[src/rtl/mem_port_arbiter_pkg.sv]
// Shared types for the fetch/data memory port arbiter.
// State encodings, grant IDs and LATENCY limits.
package mem_port_arbiter_pkg;

  typedef enum logic [1:0] {
    S_IDLE  = 2'd0,
    S_ISSUE = 2'd1,
    S_WAIT  = 2'd2,
    S_DONE  = 2'd3
  } state_t;

  typedef enum logic {
    GNT_IF = 1'b0,
    GNT_D  = 1'b1
  } gnt_t;

  localparam int LAT_MIN = 1;
  localparam int LAT_MAX = 8;

endpackage

[src/rtl/mem_port_arbiter_if.sv]
// CPU fetch/data ports and memory bus of the port arbiter.
// slave = arbiter side, master = CPU/memory side.
interface mem_port_arbiter_if #(
  parameter int ADDR_W = 32,
  parameter int DATA_W = 32
);
  logic              if_req;
  logic [ADDR_W-1:0] if_addr;
  logic [DATA_W-1:0] if_rdata;
  logic              if_valid;
  logic              d_req;
  logic              d_we;
  logic [ADDR_W-1:0] d_addr;
  logic [DATA_W-1:0] d_wdata;
  logic [DATA_W-1:0] d_rdata;
  logic              d_valid;
  logic              mem_en;
  logic              mem_we;
  logic [ADDR_W-1:0] mem_addr;
  logic [DATA_W-1:0] mem_wdata;
  logic [DATA_W-1:0] mem_rdata;

  modport slave (
    input  if_req, if_addr,
    input  d_req, d_we, d_addr, d_wdata,
    input  mem_rdata,
    output if_rdata, if_valid,
    output d_rdata, d_valid,
    output mem_en, mem_we,
    output mem_addr, mem_wdata
  );

  modport master (
    output if_req, if_addr,
    output d_req, d_we, d_addr, d_wdata,
    output mem_rdata,
    input  if_rdata, if_valid,
    input  d_rdata, d_valid,
    input  mem_en, mem_we,
    input  mem_addr, mem_wdata
  );
endinterface

[src/rtl/mem_port_arbiter_pick.sv]
// Combinational grant pick for the port arbiter.
// ARB_FAIR_EN selects round-robin; otherwise data wins ties.
module mem_arb_pick
  import mem_port_arbiter_pkg::*;
(
  input  logic if_req,
  input  logic d_req,
  input  logic mask_if,
  input  logic mask_d,
`ifdef ARB_FAIR_EN
  input  gnt_t last_gnt,
`endif
  output logic any,
  output gnt_t gnt
);

  logic r_if;
  logic r_d;

  assign r_if = if_req & ~mask_if;
  assign r_d  = d_req & ~mask_d;
  assign any  = r_if | r_d;

  always_comb begin
    gnt = GNT_IF;
    unique case (1'b1)
      r_d && !r_if: gnt = GNT_D;
      r_if && !r_d: gnt = GNT_IF;
      r_d && r_if: begin
`ifdef ARB_FAIR_EN
        gnt = (last_gnt == GNT_IF) ? GNT_D : GNT_IF;
`else
        gnt = GNT_D;
`endif
      end
      default: gnt = GNT_IF;
    endcase
  end

endmodule

[src/rtl/mem_port_arbiter.sv]
// Fetch/data arbiter for a single-ported fixed-latency memory.
// Define ARB_FAIR_EN for round-robin instead of data priority.
module mem_port_arbiter
  import mem_port_arbiter_pkg::*;
#(
  parameter int ADDR_W  = 32,
  parameter int DATA_W  = 32,
  parameter int LATENCY = 1
) (
  input  logic               clock,
  input  logic               reset,
  mem_port_arbiter_if.slave  bus,
  output logic               busy
);

  localparam logic [2:0] CNT_INIT = 3'(LATENCY - 1);

  state_t            state_q, state_d;
  gnt_t              gnt_q, gnt_d;
  logic [2:0]        cnt_q, cnt_d;
  logic              en_q, en_d;
  logic              we_q, we_d;
  logic [ADDR_W-1:0] addr_q, addr_d;
  logic [DATA_W-1:0] wdata_q, wdata_d;
  logic [DATA_W-1:0] ird_q, ird_d;
  logic [DATA_W-1:0] drd_q, drd_d;
  logic              ifv_q, ifv_d;
  logic              dv_q, dv_d;
  logic              busy_q, busy_d;
  logic              take;
  logic              pick_any;
  gnt_t              pick_gnt;
  logic              mask_if;
  logic              mask_d;
`ifdef ARB_FAIR_EN
  gnt_t              last_q, last_d;
`endif

  // the port served in DONE still holds req this cycle
  assign mask_if = (state_q == S_DONE) && (gnt_q == GNT_IF);
  assign mask_d  = (state_q == S_DONE) && (gnt_q == GNT_D);

  mem_arb_pick u_pick (
    .if_req   (bus.if_req),
    .d_req    (bus.d_req),
    .mask_if  (mask_if),
    .mask_d   (mask_d),
`ifdef ARB_FAIR_EN
    .last_gnt (last_q),
`endif
    .any      (pick_any),
    .gnt      (pick_gnt)
  );

  always_comb begin
    state_d = state_q;
    gnt_d   = gnt_q;
    cnt_d   = cnt_q;
    we_d    = we_q;
    addr_d  = addr_q;
    wdata_d = wdata_q;
    ird_d   = ird_q;
    drd_d   = drd_q;
    take    = 1'b0;
`ifdef ARB_FAIR_EN
    last_d  = last_q;
`endif
    unique case (state_q)
      S_IDLE: take = pick_any;
      S_ISSUE: begin
        cnt_d   = CNT_INIT;
        state_d = S_WAIT;
      end
      S_WAIT: begin
        if (cnt_q == 3'd0) begin
          state_d = S_DONE;
          if (gnt_q == GNT_IF) begin
            ird_d = bus.mem_rdata;
          end else if (!we_q) begin
            drd_d = bus.mem_rdata;
          end
        end else begin
          cnt_d = cnt_q - 3'd1;
        end
      end
      S_DONE: begin
        take    = pick_any;
        state_d = S_IDLE;
      end
      default: state_d = S_IDLE;
    endcase
    if (take) begin
      state_d = S_ISSUE;
      gnt_d   = pick_gnt;
`ifdef ARB_FAIR_EN
      last_d  = pick_gnt;
`endif
      if (pick_gnt == GNT_D) begin
        we_d    = bus.d_we;
        addr_d  = bus.d_addr;
        wdata_d = bus.d_wdata;
      end else begin
        we_d    = 1'b0;
        addr_d  = bus.if_addr;
      end
    end
    en_d   = (state_d == S_ISSUE);
    busy_d = (state_d != S_IDLE);
    ifv_d  = (state_d == S_DONE) && (gnt_d == GNT_IF);
    dv_d   = (state_d == S_DONE) && (gnt_d == GNT_D);
  end

  always_ff @(posedge clock) begin
    if (!reset) begin
      state_q <= S_IDLE;
      gnt_q   <= GNT_IF;
      cnt_q   <= 3'd0;
      en_q    <= 1'b0;
      we_q    <= 1'b0;
      addr_q  <= '0;
      wdata_q <= '0;
      ird_q   <= '0;
      drd_q   <= '0;
      ifv_q   <= 1'b0;
      dv_q    <= 1'b0;
      busy_q  <= 1'b0;
`ifdef ARB_FAIR_EN
      last_q  <= GNT_IF;
`endif
    end else begin
      state_q <= state_d;
      gnt_q   <= gnt_d;
      cnt_q   <= cnt_d;
      en_q    <= en_d;
      we_q    <= we_d;
      addr_q  <= addr_d;
      wdata_q <= wdata_d;
      ird_q   <= ird_d;
      drd_q   <= drd_d;
      ifv_q   <= ifv_d;
      dv_q    <= dv_d;
      busy_q  <= busy_d;
`ifdef ARB_FAIR_EN
      last_q  <= last_d;
`endif
    end
  end

  assign bus.mem_en    = en_q;
  assign bus.mem_we    = we_q;
  assign bus.mem_addr  = addr_q;
  assign bus.mem_wdata = wdata_q;
  assign bus.if_rdata  = ird_q;
  assign bus.if_valid  = ifv_q;
  assign bus.d_rdata   = drd_q;
  assign bus.d_valid   = dv_q;
  assign busy          = busy_q;

endmodule

[src/flat_wrapper.sv]
// flat-port wrapper written by rule: the top's interface ports become plain ports
module mem_port_arbiter_flat import mem_port_arbiter_pkg::*;
#(
  parameter int ADDR_W  = 32,
  parameter int DATA_W  = 32,
  parameter int LATENCY = 1
)
  (clock, reset, busy, bus_if_req, bus_if_addr, bus_d_req, bus_d_we, bus_d_addr, bus_d_wdata, bus_mem_rdata, bus_if_rdata, bus_if_valid, bus_d_rdata, bus_d_valid, bus_mem_en, bus_mem_we, bus_mem_addr, bus_mem_wdata);
  mem_port_arbiter_if #(.ADDR_W(ADDR_W), .DATA_W(DATA_W)) bus_i ();
  input  logic clock;
  input  logic reset;
  output logic busy;
  input wire logic [$bits(bus_i.if_req)-1:0] bus_if_req;
  input wire logic [$bits(bus_i.if_addr)-1:0] bus_if_addr;
  input wire logic [$bits(bus_i.d_req)-1:0] bus_d_req;
  input wire logic [$bits(bus_i.d_we)-1:0] bus_d_we;
  input wire logic [$bits(bus_i.d_addr)-1:0] bus_d_addr;
  input wire logic [$bits(bus_i.d_wdata)-1:0] bus_d_wdata;
  input wire logic [$bits(bus_i.mem_rdata)-1:0] bus_mem_rdata;
  output wire logic [$bits(bus_i.if_rdata)-1:0] bus_if_rdata;
  output wire logic [$bits(bus_i.if_valid)-1:0] bus_if_valid;
  output wire logic [$bits(bus_i.d_rdata)-1:0] bus_d_rdata;
  output wire logic [$bits(bus_i.d_valid)-1:0] bus_d_valid;
  output wire logic [$bits(bus_i.mem_en)-1:0] bus_mem_en;
  output wire logic [$bits(bus_i.mem_we)-1:0] bus_mem_we;
  output wire logic [$bits(bus_i.mem_addr)-1:0] bus_mem_addr;
  output wire logic [$bits(bus_i.mem_wdata)-1:0] bus_mem_wdata;
  assign bus_i.if_req = bus_if_req;
  assign bus_i.if_addr = bus_if_addr;
  assign bus_i.d_req = bus_d_req;
  assign bus_i.d_we = bus_d_we;
  assign bus_i.d_addr = bus_d_addr;
  assign bus_i.d_wdata = bus_d_wdata;
  assign bus_i.mem_rdata = bus_mem_rdata;
  assign bus_if_rdata = bus_i.if_rdata;
  assign bus_if_valid = bus_i.if_valid;
  assign bus_d_rdata = bus_i.d_rdata;
  assign bus_d_valid = bus_i.d_valid;
  assign bus_mem_en = bus_i.mem_en;
  assign bus_mem_we = bus_i.mem_we;
  assign bus_mem_addr = bus_i.mem_addr;
  assign bus_mem_wdata = bus_i.mem_wdata;
  mem_port_arbiter #(.ADDR_W(ADDR_W), .DATA_W(DATA_W), .LATENCY(LATENCY)) u_core (.clock(clock), .reset(reset), .bus(bus_i), .busy(busy));
endmodule
[config.mk]
export PLATFORM = ihp-sg13g2
export DESIGN_NAME = mem_port_arbiter_flat
export DESIGN_NICKNAME = d
export VERILOG_FILES = /design/src/rtl/mem_port_arbiter_pkg.sv /design/src/rtl/mem_port_arbiter_if.sv /design/src/rtl/mem_port_arbiter_pick.sv /design/src/rtl/mem_port_arbiter.sv /design/src/flat_wrapper.sv
export SDC_FILE = /design/constraint.sdc
export NUM_CORES = 1
export LEC_CHECK = 0
export BUFFER_PORTS_ARGS = -buffer_cell sg13g2_buf_1
export CAP_MARGIN = 10
export CORE_MARGIN = 24
export CORE_UTILIZATION = 52
export CTS_CLUSTER_SIZE = 6
export DETAILED_ROUTE_END_ITERATION = 10
export HOLD_SLACK_MARGIN = 0.08
export PLACE_DENSITY = 0.91
export SKIP_LAST_GASP = 1
export SYNTH_ARGS = -nofsm -noshare
export SYNTH_HDL_FRONTEND = slang
export SYNTH_SLANG_ARGS = --single-unit
export TNS_END_PERCENT = 50
[constraint.sdc]
create_clock -name clock -period 1.5 [get_ports clock]
set_clock_uncertainty 0.15 [all_clocks]
set_input_delay 0.075 -clock clock [delete_from_list [all_inputs] [get_ports clock]]
set_output_delay 0.075 -clock clock [all_outputs]
set_load 0.05 [all_outputs]
== After elaboration in Yosys (flattened, before gate mapping) ==
Cells that the tools add are included.

* Bitwise operators: 8
* Eq/ne operators: 6
* Reductions and logical operators: 17
* Add/subtract/negate cells: 1
* Mux-type cells: 10

{| class="wikitable"
|+ Operators by type and width
! cell !! count
|-
| 2-to-1 mux 32 bit || 1
|-
| equality test 2 bit, second input constant || 3
|-
| logical AND 1 bit || 6
|-
| case mux 2 bit (3 select lines) || 1
|-
| case mux 3 bit (2 select lines) || 1
|-
| NOT 1 bit || 5
|-
| equality test 2 x 1 -> 1 bit, second input constant || 2
|-
| 2-to-1 mux 1 bit || 4
|-
| 2-to-1 mux 2 bit || 2
|-
| AND reduction 2 bit || 2
|-
| AND reduction 4 bit || 1
|-
| nonzero test 2 bit || 2
|-
| OR reduction 2 bit || 2
|-
| logical NOT 3 bit || 1
|-
| 2-to-1 mux 3 bit || 1
|-
| AND reduction 3 bit || 1
|-
| subtractor 3 x 1 -> 3 bit, second input constant || 1
|-
| bitwise AND 1 bit || 2
|-
| logical NOT 2 bit || 1
|-
| != test 2 bit, second input constant || 1
|-
| logical NOT 1 bit || 1
|-
| bitwise OR 1 bit || 1
|}

* Register bits: 139

== Depth between registers and ports, before layout ==
Gate-level depths: netlist of run 1.

* Depth in word-level cells: 11
* Depth in mapped cells: 8
* Mapped depth without buffers: 4

== Cells and area by module ==
Synthesis of run 1 repeated with hierarchy kept, for this count alone.

* Cells, all modules: 654
* Area, all modules: 11866.1 sq um

{| class="wikitable"
|+ By module, submodules not included
! module !! sequential area each (sq um) !! area each (sq um) !! instances !! cells an instance
|-
| mem_port_arbiter || 6809.4 || 11835.3 || 1 || 651
|-
| mem_arb_pick || 0.0 || 30.8 || 1 || 3
|}

== Least setup slack after synthesis of run 1 ==
OpenSTA, ideal clock, no wires.

* Kind: register -> register
* Start: reg u_core.state_q[1]
* End: reg u_core.drd_q[24], in the netlist u_core.bus.d_rdata[24]
* Period minus slack after synthesis: 1.181 ns
* Data required time: 1.218 ns
* Data arrival time: 0.899 ns
* Stages on the path, launching flop included: 8
* Buffers on the path: 3
* Slack: 0.319 ns
* Library setup time: 0.132 ns
* Cells stage by stage: dfrbpq_1 > nand2b_1 > buf_4 > nor4_2 > buf_8 > buf_16 > nand2b_1 > a21oi_2

* Cells in the longest elaborated chain, start to end: 2

{| class="wikitable"
|+ RTL lines
! element !! line !! text
|-
| start: declaration || mem_port_arbiter.sv:18 || <nowiki>state_t state_q, state_d;</nowiki>
|-
| start signal: assignment || mem_port_arbiter.sv:131 || <nowiki>state_q <= state_d;</nowiki>
|-
| equality test 2 bit || mem_port_arbiter.sv:68 || <nowiki>unique case (state_q)</nowiki>
|-
| AND reduction 4 bit (no line) || -- ||
|-
| end signal: assignment || mem_port_arbiter.sv:139 || <nowiki>drd_q <= drd_d;</nowiki>
|-
| end: declaration || mem_port_arbiter.sv:26 || <nowiki>logic [DATA_W-1:0] drd_q, drd_d;</nowiki>
|}

Every way passes these cells.
A chain may end at the register's enable or synchronous reset.

== Worst setup path after layout of run 1 ==
* Start: reg u_core.gnt_q
* End: reg u_core.drd_q[21], in the netlist u_core.bus.d_rdata[21]

* Cells in the longest elaborated chain, start to end: 1

{| class="wikitable"
|+ RTL lines
! element !! line !! text
|-
| start: declaration || mem_port_arbiter.sv:19 || <nowiki>gnt_t gnt_q, gnt_d;</nowiki>
|-
| start signal: assignment || mem_port_arbiter.sv:132 || <nowiki>gnt_q <= gnt_d;</nowiki>
|-
| AND reduction 4 bit (no line) || -- ||
|}

Every way passes these cells.

==> impl_metrics.csv, run 1 <==
group,metric,value,unit
status,run_status,"finished, violations left",
status,violations,"max-fanout violations",
synthesis,ys_ff_latch,139,
floorplan,die-area,42000,µm²
synthesis,synthSimpleGateAreaFrac,24.3,%
sta,setup_tns,0,ns
critical_path,cp-start-kind,"flip-flop",
sta,setup_viol,0,
layout,n_fill_cell,760,
clocking,clock_path_buffers,3,
grt,grt_antenna_before_repair,0,
route,ant_nets,0,
route,wirelength,39.7,mm
sta,worst_pin_slew,0.275,ns
sta,rsz0062_at_grt,"yes",
route,vias,7394,
pwr,leakagePower,476,nW
worst_hold_path,min_path_type,"input pin to flip-flop",
clocking,cts.sinks,139,
floorplan,boundaryPins,266,
placed_design,io_buffer_count,265,
critical_path,cp.required,1.58,ns
critical_path,worstSetupStartpoint,"u_core.gnt_q",
route,drt_iter0_markers,719,
synthesis,muxShareOfSynthArea,0.142,%
layout,utilization,80.9,%
pwr,p_total,12.2,mW
critical_path,path_class,"flip-flop to flip-flop",
layout,drive_above_1_share,13.1,%
critical_path,worstPathBufferInverterCount,5,
sta,fmax,703,MHz
pwr,p_clk_share,37.3,%
critical_path,critical_path.max_stage_delay,0.23,ns
grt,grt_max_degree,17,
clocking,cts_made_buffers,49,
synthesis,ys_warn_count,1,
synthesis,synth_largest_area_cell,"dfrbpq_1",
synthesis,yosysTopAreaCellShare,53.2,%
pwr,power.switching,2.81,mW
layout,final_common_cell,"buf_1",
placed_design,hpwl,24.6,mm
critical_path,slowest_stage,"dfrbpq_1",
pwr,p_int,9.43,mW
sta,finalMaxSlewViolations,0,
grt,grtUsageTotal,12.4,%
pwr,p_per_area,639,nW/µm²
critical_path,cpMostUsedCell,"buf_1",
synthesis,syn_inst,666,
floorplan,core_area,23700,µm²
route,routed_via_density,5.67,
sta,period_share,94.8,%
synthesis,synthTopCellsByArea,"dfrbpq_1, nand2b_1, a21oi_1",
synthesis,synth-main-ff-cell,"dfrbpq_1",
grt,grt_pass1_wl,58.3,mm
critical_path,critical-path-top-delay-family,"buffers and inverters",
sta,drv_fanout,1,
layout,num_antenna_cells,0,
critical_path,crit_path_end_kind,"flip-flop",
clocking,clk_pin_slew,0.03,ns
layout,area_growth,49.6,%
sta,hold_viol_final,0,
floorplan,die_w,205,µm
layout,ff_latch_area,6810,µm²
grt,grt_overflow,0,
critical_path,r2r-start,"u_core.gnt_q",
floorplan,start_util,54.1,%
layout,multi_input_area,4740,µm²
layout,num-nets-final,1428,
sta,slew_headroom,89.0,%
floorplan,rows,40,
clocking,clock-root-buffer,"buf_8",
placed_design,place.gp.congestion,0.626,
critical_path,arrival,1.51,ns
synthesis,synthesis.area,12800,µm²
grt,first_global_vias,7362,
synthesis,syn_avg_cell_area,19.2,µm²
pwr,power_frac_seq,45.6,%
synthesis,synth_compound_area_share,12.6,%
clocking,insertion_delay,0.37,ns
synthesis,synth_comb_area_leader,"simple AND/OR/NAND/NOR gates",
layout,final_cell_mix,"buf_1, dfrbpq_1, tiehi",
pwr,swShare,22.9,%
synthesis,synth_xor_area_share,0,%
route,wl_per_cell,30.5,µm
worst_hold_path,min-delay-start,"bus_d_wdata[7]",
sta,hold_slack,0.116,ns
critical_path,cp_max_fo,8,
synthesis,synthDistinctLibCells,30,
pwr,vdd_ir_drop_max,0.0127,V
critical_path,cp_cell_sequence,"buf_4, nand2b_1, nor4_2, buf_8, buf_2, buf_1, buf_1, nand2_2, a21oi_2",
sta,min_period,1.42,ns
synthesis,synth_seq_area_share,53.2,%
clocking,cts_tree,"built",
clocking,htree_levels,5,
floorplan,die-height,205,µm
route,drtPass1Iterations,5,
flow_run,drv_cap,0,
pwr,p_comb_share,17.1,%
route,drc,0,
floorplan,taps,0,
==> worst reg2reg max path, stage by stage (launching register included) <==
cell and delay (ns):
dfrbpq_1 0.23, buf_4 0.15, nand2b_1 0.08, nor4_2 0.13
buf_8 0.13, buf_2 0.08, buf_1 0.13, buf_1 0.11
nand2_2 0.06, a21oi_2 0.06
==> cell type report <==
class / instances / share of cell area (%)
Inverter: 2 / 0.0664
Timing Repair Buffer: 500 / 26.1
Clock inverter: 11 / 0.313
Multi-Input combinational cell: 464 / 24.8
Tie cell: 139 / 5.27
Sequential cell: 139 / 35.6
Clock buffer: 49 / 7.86
==> stage by stage <==
| stage | setup WS [ns] | cells | instance area [µm²] |
|---|---|---|---|
| detailed placement | 0.00616 | 1107 | 15300 |
| global route | -0.00966 | 1304 | 19100 |
| CTS | 0.0153 | 1304 | 19100 |
| floorplan | 0.319 | 804 | 13800 |
| global placement | 0.132 | 1103 | 15300 |
| finish | 0.0777 | 1304 | 19100 |
==> cell usage after synthesis, types with 2 or more instances <==
cell	instances
nand3b_1	2
a221oi_1	32
a21oi_1	69
dfrbpq_1	139
nor3_1	7
nor2b_1	33
nor4_2	2
buf_4	9
nor2_1	5
nand2_2	33
buf_8	23
nand3_1	5
a21oi_2	32
buf_2	4
o21ai_1	4
nand2b_1	104
or2_1	4
buf_1	15
buf_16	9
a22oi_1	2
nand2_1	66
nor3_2	27
and2_1	33
==> power by group through the flow <==
stage	registers [mW]	logic [mW]	clock network, mW
after global routing	5.59	2.22	4.75
final	5.58	2.10	4.57
after detailed placement	5.60	1.75	0
after floorplan	6.08	0.953	0
after CTS	5.56	1.99	4.56
after global placement	5.58	1.71	0
==> sequential cells by signal (all words and copies together) (netlist names) <==
signal,cells
u_core.gnt_q,1
u_core.state_q,2
u_core.bus.if_rdata,32
u_core.bus.d_valid,1
u_core.bus.mem_addr,32
u_core.cnt_q,3
u_core.bus.if_valid,1
u_core.busy,1
u_core.bus.mem_en,1
u_core.bus.mem_we,1
u_core.bus.mem_wdata,32
u_core.bus.d_rdata,32
==> worst paths after layout <==
kind                                   to  slack (ns)  cells after the start
setup / recovery   u_core.bus.d_rdata[21]        0.08                      9
hold / removal    u_core.bus.mem_wdata[7]        0.12                      4
setup reg to reg   u_core.bus.d_rdata[21]        0.08                      9
hold reg to reg   u_core.bus.if_rdata[22]        0.15                      2
==> routing by layer <==
metal   track usage [%]  routed length, µm
Metal4            0.714               2980
Metal5          0.00831                  3
Metal3             17.9              16500
Metal2             32.9              20300
==> what timing repair did <==
| action | CTS | global route |
|---|---|---|
| hold buffers | 137 | 0 |
| pin swaps | 0 | 1 |
| setup buffers | 0 | 1 |
| hold endpoints to repair | 136 | 0 |
| resized for setup | 1 | 10 |
| setup endpoints to repair | 1 | 42 |
==> kinds of logic after synthesis <==
group / Yosys count
simple gates: 324
compound gates: 139
flops: 139
buf+inv: 62
mux: 1
other cells: 1
(Power assumes the default switching activity.)
==> inputs of run 2 (changes only) <==
--- a/config.mk
+++ b/config.mk
@@ -9,10 +9,11 @@
 export CAP_MARGIN = 10
 export CORE_MARGIN = 24
 export CORE_UTILIZATION = 52
+export CTS_CLUSTER_DIAMETER = 100
 export CTS_CLUSTER_SIZE = 6
 export DETAILED_ROUTE_END_ITERATION = 10
 export HOLD_SLACK_MARGIN = 0.08
-export PLACE_DENSITY = 0.91
+export PLACE_DENSITY_LB_ADDON = 0.2
 export SKIP_LAST_GASP = 1
 export SYNTH_ARGS = -nofsm -noshare
 export SYNTH_HDL_FRONTEND = slang
==> impl_metrics.csv, run 2 (synthesis results as in run 1) <==
group,metric,value,unit
layout,final_cell_mix,"buf_1, dlygate4sd3_1, tiehi",
floorplan,core_area,23700,µm²
pwr,p_per_area,634,nW/µm²
critical_path,r2r-start,"u_core.state_q[0]",
sta,setup_tns,0,ns
critical_path,endpoint,"u_core.bus.mem_addr[2]",
grt,first_global_vias,7266,
clocking,htree_levels,5,
critical_path,cp_max_fo,7,
grt,grtUsageTotal,11.8,%
layout,drive_above_1_share,13.5,%
critical_path,ff2ff_setup_slack,0.03,ns
clocking,clk_pin_slew,0.02,ns
placed_design,place.gp.congestion,0.619,
floorplan,start_util,54.1,%
sta,hold_viol_final,0,
clocking,cts_made_buffers,49,
critical_path,cp.required,1.59,ns
grt,grt_max_degree,17,
critical_path,arrival,1.56,ns
layout,num_antenna_cells,0,
pwr,p_total,12.2,mW
clocking,cts_tree,"built",
floorplan,die_w,205,µm
sta,setup_viol,0,
pwr,leakagePower,453,nW
flow_run,drv_cap,0,
layout,area_growth,50.8,%
status,violations,"max-fanout violations",
sta,period_share,98.3,%
critical_path,cp-start-kind,"flip-flop",
critical_path,crit_path_end_kind,"flip-flop",
route,vias,7124,
floorplan,die-area,42000,µm²
layout,layoutNonFillerInstCount,1315,
floorplan,rows,40,
critical_path,worstSetupStartpoint,"u_core.state_q[0]",
sta,finalMaxSlewViolations,0,
floorplan,boundaryPins,266,
worst_hold_path,min_path_type,"input pin to flip-flop",
sta,slew_headroom,88.9,%
layout,num-nets-final,1439,
sta,drv_fanout,1,
floorplan,taps,0,
floorplan,die-height,205,µm
layout,final_common_cell,"buf_1",
status,run_status,"finished, violations left",
route,drt_iter0_markers,483,
clocking,clock_path_buffers,3,
grt,grt_antenna_before_repair,0,
grt,grt_overflow,0,
clocking,insertion_delay,0.36,ns
route,routed_via_density,5.42,
pwr,vdd_ir_drop_max,0.00666,V
sta,rsz0062_at_grt,"yes",
placed_design,dp.cells,1110,
route,ant_nets,0,
placed_design,hpwl,24.3,mm
sta,worst_pin_slew,0.277,ns
route,wirelength,37.4,mm
critical_path,path_class,"flip-flop to flip-flop",
placed_design,io_buffer_count,265,
clocking,cts.sinks,139,
clocking,clock-root-buffer,"buf_8",
grt,grt_pass1_wl,55.2,mm
critical_path,r2r.worst_path.cells,7,
route,wl_per_cell,28.4,µm
critical_path,worstReg2RegEnd,"u_core.bus.mem_addr[2]",
sta,fmax,678,MHz
route,drtPass1Iterations,4,
sta,min_period,1.47,ns
route,drc,0,
run 2: changes by cell type in the layout (fill, tap and decap cells not counted), moves of 2 or more:
cell and delta:
dlygate4sd3_1 +3, buf_1 +3, buf_8 +2, buf_4 +2
run 2: how the worst min path moves through the flow:
stage | startpoint | end | slack, ns | depth (start not counted)
after floorplan | bus_mem_rdata[0] | u_core.bus.d_rdata[0] | 0.02 | 2
after global placement | bus_d_wdata[16] | u_core.bus.mem_wdata[16] | 0.09 | 3
after detailed placement | bus_d_wdata[21] | u_core.bus.mem_wdata[21] | 0.1 | 3
after CTS | bus_d_wdata[0] | u_core.bus.mem_wdata[0] | 0.08 | 4
after global routing | bus_d_wdata[29] | u_core.bus.mem_wdata[29] | 0.08 | 4
final | bus_d_wdata[0] | u_core.bus.mem_wdata[0] | 0.11 | 4
run 2: stage by stage:
| stage | utilization, % | hold slack, ns | instance area (µm²) | setup slack (ns) |
|---|---|---|---|---|
| floorplan | - | 0.0242 | 13800 | 0.319 |
| global placement | 65.0 | 0.0912 | 15400 | 0.103 |
| detailed placement | 65.0 | 0.0960 | 15400 | 0.0747 |
| CTS | 81.3 | 0.0817 | 19200 | 0.0501 |
| global route | 81.6 | 0.0832 | 19300 | -0.0203 |
| finish | 81.6 | 0.109 | 19300 | 0.0261 |
run 2: critical path, stage by stage (launching register included):
cell and delay (ns):
dfrbpq_1 0.19, buf_1 0.14, and2_1 0.11, a22oi_1 0.14, buf_2 0.14, buf_1 0.14
a221oi_1 0.22, nor3_2 0.10
run 2: final cells by class:
class	count	area, µm²
repair buffers	511	5160
flip-flops and latches	139	6810
tie cells	139	1010
fillers	838	4360
clock buffers	49	1500
clock inverters	11	59.9
inverters	2	12.7
multi-input cells	464	4740
run 2: where the power goes:
part           switching [mW]  total (mW)  internal, mW
Combinational            1.28        2.09         0.811
Sequential              0.119        5.57          5.45
Clock                    1.40        4.58          3.18
Total                    2.80        12.2          9.44
run 2: timing repair:
item / CTS / global route
resized for setup: 0 / 9
setup endpoints to repair: 0 / 48
endpoints found under the hold margin: 138 / 0
hold buffers: 140 / 0
setup buffers: 0 / 5
run 2: per-layer routing:
metal,up-vias,GRT usage [%],routed length [µm]
Metal1,3502,-,-
Metal2,3361,31.3,20400
Metal3,259,16.9,15200
Metal4,2,0.525,1740
Metal5,-,0,8
==> inputs of run 3 (changes only) <==
--- a/config.mk
+++ b/config.mk
@@ -14,6 +14,7 @@
 export DETAILED_ROUTE_END_ITERATION = 10
 export HOLD_SLACK_MARGIN = 0.08
 export PLACE_DENSITY_LB_ADDON = 0.2
+export REMOVE_ABC_BUFFERS = 1
 export SKIP_LAST_GASP = 1
 export SYNTH_ARGS = -nofsm -noshare
 export SYNTH_HDL_FRONTEND = slang
==> impl_metrics.csv, run 3 (synthesis results as in run 1) <==
group,metric,value,unit
critical_path,crit_path_end_kind,"flip-flop",
pwr,swShare,22.9,%
pwr,p_per_area,639,nW/µm²
clocking,cts_made_buffers,49,
route,drt_iter0_markers,495,
pwr,p_comb_share,16.9,%
sta,setup_viol,0,
critical_path,cp_max_fo,8,
grt,grtUsageTotal,12.0,%
route,routed_via_density,5.48,
clocking,clock_path_buffers,3,
layout,final_area,19100,µm²
floorplan,boundaryPins,266,
sta,min_period,1.46,ns
placed_design,io_buffer_count,265,
layout,num_antenna_cells,0,
clocking,insertion_delay,0.37,ns
critical_path,arrival,1.56,ns
floorplan,rows,40,
route,wl_per_cell,29.4,µm
route,wirelength,38.2,mm
grt,grt_max_degree,17,
sta,period_share,97.6,%
sta,setup_tns,0,ns
layout,final_common_cell,"buf_1",
pwr,leakagePower,466,nW
clocking,cts_setup_buffers,0,
sta,hold_slack,0.105,ns
route,ant_nets,0,
route,drtPass1Iterations,5,
placed_design,hpwl,24.0,mm
floorplan,die_w,205,µm
grt,grt_antenna_before_repair,0,
sta,drv_fanout,1,
critical_path,r2r-start,"u_core.gnt_q",
critical_path,r2r.worst_path.cells,5,
route,drc,0,
pwr,p_clk_share,37.3,%
layout,area_growth,49.3,%
layout,drive_above_1_share,13.0,%
sta,slew_headroom,88.8,%
critical_path,ff2ff_setup_slack,0.04,ns
sta,finalMaxSlewViolations,0,
sta,worst_pin_slew,0.280,ns
critical_path,cp-start-kind,"flip-flop",
critical_path,path_class,"flip-flop to flip-flop",
sta,hold_viol_final,0,
status,run_status,"finished, violations left",
floorplan,die-height,205,µm
worst_hold_path,min_path_type,"input pin to flip-flop",
placed_design,place.gp.congestion,0.614,
critical_path,worstReg2RegEnd,"u_core.bus.mem_addr[11]",
layout,num-nets-final,1424,
clocking,clk_pin_slew,0.03,ns
critical_path,worstSetupStartpoint,"u_core.gnt_q",
layout,final_cell_mix,"buf_1, dfrbpq_1, tiehi",
grt,first_global_vias,7326,
critical_path,cp.required,1.59,ns
pwr,power.switching,2.79,mW
floorplan,taps,0,
sta,fmax,683,MHz
clocking,cts_tree,"built",
clocking,clock-root-buffer,"buf_8",
grt,grt_pass1_wl,56.3,mm
status,violations,"max-fanout violations",
floorplan,die-area,42000,µm²
clocking,htree_levels,5,
pwr,p_int,9.42,mW
floorplan,core_area,23700,µm²
placed_design,dpl_cell_area,15300,µm²
pwr,power_frac_seq,45.7,%
pwr,vdd_ir_drop_max,0.00680,V
flow_run,drv_cap,0,
grt,grt_overflow,0,
clocking,cts.sinks,139,
sta,rsz0062_at_grt,"yes",
floorplan,start_util,54.1,%
route,vias,7124,
critical_path,endpoint,"u_core.bus.mem_addr[11]",
==> run 3: cell count changes in the layout (fill, tap and decap cells not counted), sizes merged <==
cell,delta
buf,-12
dlygate4sd3,-3
==> run 3: stage by stage <==
stage,power [mW],utilization [%],setup slack [ns],std cells
after floorplan,6.87,-,-1.34,744
after global placement,7.31,64.7,0.155,1103
after detailed placement,7.34,64.7,0.140,1103
after CTS,12.1,80.7,0.0872,1300
after global routing,12.6,80.7,-0.0266,1300
final,12.2,80.7,0.0359,1300
==> run 3: worst min-delay path by stage <==
stage / start / to / slack (ns) / depth (start not counted)
finish: bus_d_wdata[19] / u_core.bus.mem_wdata[19] / 0.11 / 4
global route: bus_d_wdata[22] / u_core.bus.mem_wdata[22] / 0.09 / 4
CTS: bus_d_wdata[4] / u_core.bus.mem_wdata[4] / 0.08 / 4
detailed placement: bus_d_wdata[18] / u_core.bus.mem_wdata[18] / 0.1 / 3
global placement: bus_d_wdata[23] / u_core.bus.mem_wdata[23] / 0.09 / 3
floorplan: reset / u_core.cnt_q[2] / 0.01 / 2
==> run 3: layout make-up <==
class | instances | area, µm²
Timing Repair Buffer | 496 | 4970
Tie cell | 139 | 1010
Multi-Input combinational cell | 464 | 4740
Inverter | 2 | 12.7
Clock buffer | 49 | 1500
Clock inverter | 11 | 59.9
Fill cell | 812 | 4560
Sequential cell | 139 | 6810
==> run 3: layer usage <==
layer	vias to the layer above	GRT usage [%]	part of all wire, %	wire length (µm)
Metal1	3477	-	-	-
Metal2	3294	30.3	50	19100
Metal3	339	18.2	43	16500
Metal4	14	0.797	6.3	2410
Metal5	-	0.116	0.36	138
==> run 3: timing repair <==
action / CTS / global route
resized for setup: 0 / 1
setup endpoints to repair: 0 / 13
hold endpoints to repair: 137 / 0
hold buffers: 137 / 0
==> run 3: worst max-delay path, cell delays in order, from the launching register on <==
cell	delay [ns]
dfrbpq_1	0.25
nand3_1	0.19
buf_1	0.18
buf_1	0.19
a221oi_1	0.29
nor3_2	0.09
==> run 3: power groups by stage <==
stage | Sequential, mW | Clock [mW] | Combinational, mW
finish | 5.58 | 4.56 | 2.07
global route | 5.60 | 4.77 | 2.20
CTS | 5.56 | 4.56 | 1.97
detailed placement | 5.60 | 0 | 1.73
global placement | 5.59 | 0 | 1.71
floorplan | 6.09 | 0 | 0.786
